<file path="src/rtl/ram_arbiter_pkg.sv">
// ram_arbiter_pkg: shared widths, FSM states and port ids for the RAM arbiter
package ram_arbiter_pkg;
  localparam int DEF_DATA_W = 8;
  localparam int DEF_ADDR_W = 6;
  typedef enum logic [1:0] {IDLE = 2'd0, ACCESS = 2'd1, RESP = 2'd2} arb_state_t;
  typedef enum logic {PORT_A = 1'b0, PORT_B = 1'b1} port_t;
endpackage

</file>
<file path="src/rtl/ram_arbiter_rr_arb2.sv">
// rr_arb2: combinational two-way round-robin pick; a tie goes to the port not granted last
module rr_arb2
  import ram_arbiter_pkg::*;
(
  input  logic  i_a_req,
  input  logic  i_b_req,
  input  port_t i_last_gnt,
  output logic  o_gnt_a,
  output logic  o_gnt_b
);
  assign o_gnt_a = i_a_req & (!i_b_req | (i_last_gnt == PORT_B));
  assign o_gnt_b = i_b_req & (!i_a_req | (i_last_gnt == PORT_A));
endmodule

</file>
<file path="src/rtl/ram_arbiter.sv">
// ram_arbiter: shares a single-port RAM between requesters A and B, one 3-cycle transaction at a time
module ram_arbiter
  import ram_arbiter_pkg::*;
#(
  parameter int DATA_W = DEF_DATA_W,
  parameter int ADDR_W = DEF_ADDR_W
)
(
  input  logic              clk,
  input  logic              clr_n,
  input  logic              a_req,
  input  logic              a_we,
  input  logic [ADDR_W-1:0] a_addr,
  input  logic [DATA_W-1:0] a_wdata,
  output logic              a_ack,
  output logic [DATA_W-1:0] a_rdata,
  input  logic              b_req,
  input  logic              b_we,
  input  logic [ADDR_W-1:0] b_addr,
  input  logic [DATA_W-1:0] b_wdata,
  output logic              b_ack,
  output logic [DATA_W-1:0] b_rdata,
  output logic [ADDR_W-1:0] ram_addr,
  output logic [DATA_W-1:0] ram_wdata,
  output logic              ram_we,
  input  logic [DATA_W-1:0] ram_rdata,
  output logic              busy
);
  arb_state_t        r_state, w_next;
  port_t             r_last_gnt, r_gnt;
  logic              w_gnt_a, w_gnt_b, w_grant;
  logic              r_we;
  logic [ADDR_W-1:0] r_addr;
  logic [DATA_W-1:0] r_wdata, r_a_rdata, r_b_rdata;

  rr_arb2 u_rr (
    .i_a_req    (a_req),
    .i_b_req    (b_req),
    .i_last_gnt (r_last_gnt),
    .o_gnt_a    (w_gnt_a),
    .o_gnt_b    (w_gnt_b)
  );

  assign w_grant = w_gnt_a | w_gnt_b;

  always_ff @(posedge clk or negedge clr_n)
    if (!clr_n) r_state <= IDLE;
    else        r_state <= w_next;

  always_comb begin
    w_next = IDLE;
    w_next = (r_state == IDLE)   ? (w_grant ? ACCESS : IDLE) :
             (r_state == ACCESS) ? RESP : IDLE;
  end

  // read data is captured at the edge that ends ACCESS, while the RAM address is still stable
  always_ff @(posedge clk or negedge clr_n)
    if (!clr_n) begin
      r_last_gnt <= PORT_B;
      r_gnt      <= PORT_A;
      r_we       <= 1'b0;
      r_addr     <= '0;
      r_wdata    <= '0;
      r_a_rdata  <= '0;
      r_b_rdata  <= '0;
    end else begin
      if (r_state == IDLE && w_grant) begin
        r_addr     <= w_gnt_b ? b_addr : a_addr;
        r_wdata    <= w_gnt_b ? b_wdata : a_wdata;
        r_we       <= w_gnt_b ? b_we : a_we;
        r_last_gnt <= port_t'(w_gnt_b);
        r_gnt      <= port_t'(w_gnt_b);
      end
      if (r_state == ACCESS) begin
        r_we <= 1'b0;
        if (!r_we && r_gnt == PORT_A) r_a_rdata <= ram_rdata;
        if (!r_we && r_gnt == PORT_B) r_b_rdata <= ram_rdata;
      end
    end

  assign a_ack     = (r_state == RESP) && (r_gnt == PORT_A);
  assign b_ack     = (r_state == RESP) && (r_gnt == PORT_B);
  assign a_rdata   = r_a_rdata;
  assign b_rdata   = r_b_rdata;
  assign ram_addr  = r_addr;
  assign ram_wdata = r_wdata;
  assign ram_we    = r_we;
  assign busy      = (r_state == ACCESS) || (r_state == RESP);
endmodule

</file>
<file path="config.mk">
export PLATFORM = asap7
export DESIGN_NAME = ram_arbiter
export DESIGN_NICKNAME = d
export VERILOG_FILES = /design/src/rtl/ram_arbiter_pkg.sv /design/src/rtl/ram_arbiter_rr_arb2.sv /design/src/rtl/ram_arbiter.sv
export SDC_FILE = /design/constraint.sdc
export NUM_CORES = 1
export LEC_CHECK = 0
export BUFFER_PORTS_ARGS = -buffer_cell BUFx4_ASAP7_75t_R
export CORE_UTILIZATION = 30
export CORNER = TC
export CTS_CLUSTER_SIZE = 28
export DETAILED_ROUTE_END_ITERATION = 8
export SLEW_MARGIN = 20
export SYNTH_ARGS = -nofsm -noshare
export SYNTH_HDL_FRONTEND = slang
export SYNTH_HIERARCHICAL = 1
export SYNTH_MINIMUM_KEEP_SIZE = 0
export SYNTH_SLANG_ARGS = --single-unit
</file>
<file path="constraint.sdc">
# times in ps, capacitances in fF
create_clock -name clk -period 325 [get_ports clk]
set_input_delay 65 -clock clk [delete_from_list [all_inputs] [get_ports clk]]
set_output_delay 65 -clock clk [all_outputs]
set_load 1 [all_outputs]
</file>
==> flow_results.org <==
** Outcome
- The run finished with clean final reports.

** Timing
- In the finished design, the share of the clock period the worst path needs comes to 89.2%.
- Setup repair after global routing missed its margin :: false
- The final count of hold timing violations was 0.
- Fmax :: 3.45 GHz
- On the final layout, the worst clock skew is 4.50 ps.
- Number of endpoints failing setup at the final stage :: 0
- Final Max Tran Viols :: 0
- Worst-case headroom to the max-slew limit :: roughly 69%
- Transition at the pin with the smallest max-transition slack :: roughly 100 ps
- Across all hold checks on the routed design, the worst slack comes to 22.4 ps.
- Minimum clock period after layout :: 290 ps
- In the final timing run, aggregate negative setup slack is 0 ps.

** Worst setup path
- In this design, the stage delay of the slowest critical-path cell is 87 ps.
- STA classifies the critical path startpoint as a flop.
- Source of the worst register-to-register timing path :: r_state[0]
- Reg2reg path depth :: 3
- Tracing the worst setup path back leads to its startpoint at r_state[1].
- At the worst endpoint, the arrival time is 225 ps.
- Worst path cell trace :: INVx1 > AND3x1 > BUFx4
- The worst setup path is captured at an output pin.
- Required time of the worst setup path :: roughly 260 ps
- The slowest stage of the critical path is the DFFASRHQNx1_ASAP7_75t_R cell.
- By startpoint and endpoint, the worst setup path is classified as reg -> out.
- Maximum fanout along the worst path :: 7

** GRT
- Via count of the first global-routing pass :: 1996
- Busiest layer in global routing :: M2
- Global routing used 3.25% of the available M4 tracks.
- For this run, the total global-route usage over all layers was measured as approximately 5.6%.
- Pin count of the biggest net entering global routing :: 36
- GR Util M3 :: 9.59%
- In the global route stage, M2 resource usage came out at 13.6%.
- The first global-routing pass estimated 959 microns of wire.
- Global route total overflow :: 0

** Cells and area
- Fraction of final layout cells with drive strength greater than 1 :: 36.3%
- Measured on the finished design, the core utilization comes to 44.1%.
- Registers take 13.3 sq um.
- Total of fill cells in the finished design :: 470
- With fillers left out, the area of the finished cells amounts to 37.8 sq um.
- Fin nets :: ~340
- The area growth from synthesis to layout is 42.4%.
- Multi-input gate area :: between 9 and 10 sq um
- Count of inserted antenna diode cells :: 0

** Route
- Total Wirelength :: 565 microns
- Total vias in the final route :: 2029
- Detailed-router iteration count before antenna repair :: 4
- Ratio of routed vias to standard cells :: 5.47
- The detail route stage leaves a number of antenna-violating nets equal to 0.
- Count of routing violations after the opening detailed-route iteration :: 69
- Mean routed wirelength per cell :: 1.52 microns
- For this run, design rule violations remaining after detail routing come to 0.

** CTS
- The cell sitting at the root of the clock tree is a BUFx2_ASAP7_75t_R.
- The clock passes through at most 2 buffers.
- The tree built by TritonCTS fans out to 35 sinks.
- Post-CTS timing repair inserted 0 buffers for setup.
- Post-CTS Hold Buffers :: 0
- TritonCTS built the clock tree.
- TritonCTS created 5 clock buffers.
- Post-CTS sizing :: 0
- Clock-pin slew was measured on the worst setup and hold paths at 32 ps.
- The H-tree was split into 2 levels.
- Clock latency reported for the late side of the worst-skew pair :: 51 ps

** Synth
- Cell accounting for the most synthesized area :: DFFASRHQNx1_ASAP7_75t_R
- In this run the mean area of a mapped cell was 0.137 sq um.
- After synthesis, the netlist uses 22 different library cells.
- In this run, synthesis produced a sequential element count of 35.
- Proportion of register bits with asynchronous set or reset after synthesis :: between 90% and 100%
- The top cell type by area accounts for 50.0% of the synthesized area.
- Most instantiated flip-flop cell in the synthesis netlist :: DFFASRHQNx1_ASAP7_75t_R
- Cell count after synthesis :: about 190
- Summing the sequential cell areas from Yosys gives 50.0% of the chip area.
- Main area contributors after synthesis :: DFFASRHQNx1_ASAP7_75t_R (50%), INVx1_ASAP7_75t_R (8.6%), AOI21x1_ASAP7_75t_R (7.5%)
- The synthesized netlist occupies a cell area of 26.5 sq um.
- Dominant cell by count in the synthesized netlist :: INVx1_ASAP7_75t_R
- Warnings, synthesis :: 33
- After synthesis, the most frequently instantiated cells are INVx1_ASAP7_75t_R (52), DFFASRHQNx1_ASAP7_75t_R (35), AOI21x1_ASAP7_75t_R (17).

** Die
- The initialized floorplan defines 34 standard-cell rows.
- The die covers between 100 and 150 sq um.
- Measured along the x axis, the die boundary spans 11.4 microns.
- Pin placement for this block handled 76 I/O pins.
- Initial core utilization :: 30.9%
- Core Area :: 85.8 sq um
- The die is 11.4 microns tall.

** Placement
- The HPWL after detailed placement is 460 microns.
- The count of buffers added on input and output ports is between 70 and 80.
- Summing all placed instances gives a cell area of around 37 sq um.
- Weighted congestion at the end of routability-driven global placement :: 0.515

** Worst hold path
- Worst min path class :: in -> async

** Power and ir drop
- For this design the ratio of total power to cell area is 18500 nW/um^2.
- In this run the static leakage power is roughly 26 nW.
- Maximum ir drop on the vdd rail :: 4.06 mV

** Run
- Max-cap violations in this run came to 0.
[layer usage]
layer	part of all wire, %	vias to the layer above	routed length, microns
M4	13	26	72
M3	42	118	238
M1	-	818	-
M2	42	1067	235
M7	0	-	0
M5	3.2	0	18
M6	0	0	0
[critical path: cells and delay by family, from the launching register on]
family,cells,cell delay [ps]
buffers and inverters,2,56
DFF,1,87
and+or+nand+nor,1,32
[where the power goes]
| group | internal (W) | total [W] | switching, W | leakage, nW |
|---|---|---|---|---|
| Sequential | 0.000217 | 0.000256 | 0.0000398 | 6.18 |
| Combinational | 0.000195 | 0.000363 | 0.000168 | 19.3 |
| Clock | 0.0000392 | 0.0000801 | 0.0000410 | 0.887 |
[state kept, by name, indices dropped and copies added (netlist names)]
signal	count
r_last_gnt	1
ram_we	1
a_rdata	8
b_rdata	8
r_gnt	1
r_state	2
ram_addr	6
ram_wdata	8
[cell families (layout without fill, tap and decap cells)]
group / after synthesis / after routing / synth area share, %
flops: 35 / 35 / 50.0
buf+inv: 68 / 143 / 13.6
xor+xnor: 1 / 1 / 0.604
simple gates: 38 / 38 / 14.6
other cells: 1 / 35 / 0.165
compound gates: 51 / 51 / 21.0
[final cells by class]
class                   instances  share of cell area, %
tie cells                      35                   4.05
repair buffers                 81                   21.6
inverters                      54                   6.40
clock buffers                   8                   2.08
flip-flops and latches         35                   35.1
well taps                      68                   5.25
multi-input cells              90                   25.5
[cells in the final DEF, fill, tap and decap left out, types with 2 or more instances in the layout]
master,synthesis,routed
AOI21x1_ASAP7_75t_R,17,17
AND5x1_ASAP7_75t_R,16,16
BUFx4_ASAP7_75t_R,0,75
TIEHIx1_ASAP7_75t_R,1,35
BUFx3_ASAP7_75t_R,1,6
BUFx8_ASAP7_75t_R,0,2
INVx1_ASAP7_75t_R,52,52
AO32x1_ASAP7_75t_R,2,2
AND3x1_ASAP7_75t_R,2,2
OA211x2_ASAP7_75t_R,15,15
AO21x1_ASAP7_75t_R,14,14
DFFASRHQNx1_ASAP7_75t_R,35,35
BUFx2_ASAP7_75t_R,11,6
OR4x1_ASAP7_75t_R,2,2
NAND2x1_ASAP7_75t_R,16,16
[per-stage QoR]
stage	total power [W]	setup WS, ps	cells
floorplan	0.000495	67.1	228
global placement	0.000627	73.1	363
detailed placement	0.000630	67.3	363
CTS	0.000708	33.8	371
global route	0.000733	25.4	371
finish	0.000700	35.0	371
[path summary, 6_finish.rpt]
path	end	slack, ps
worst min register to register	ram_addr[0]	56
worst max-delay path	b_ack	35
max in group asynchronous	r_last_gnt	255
worst min-delay path	b_rdata[3]	22
worst max register to register	a_rdata[2]	80
min in group clk	ram_wdata[2]	54
Power figures use the tool's default switching activity.
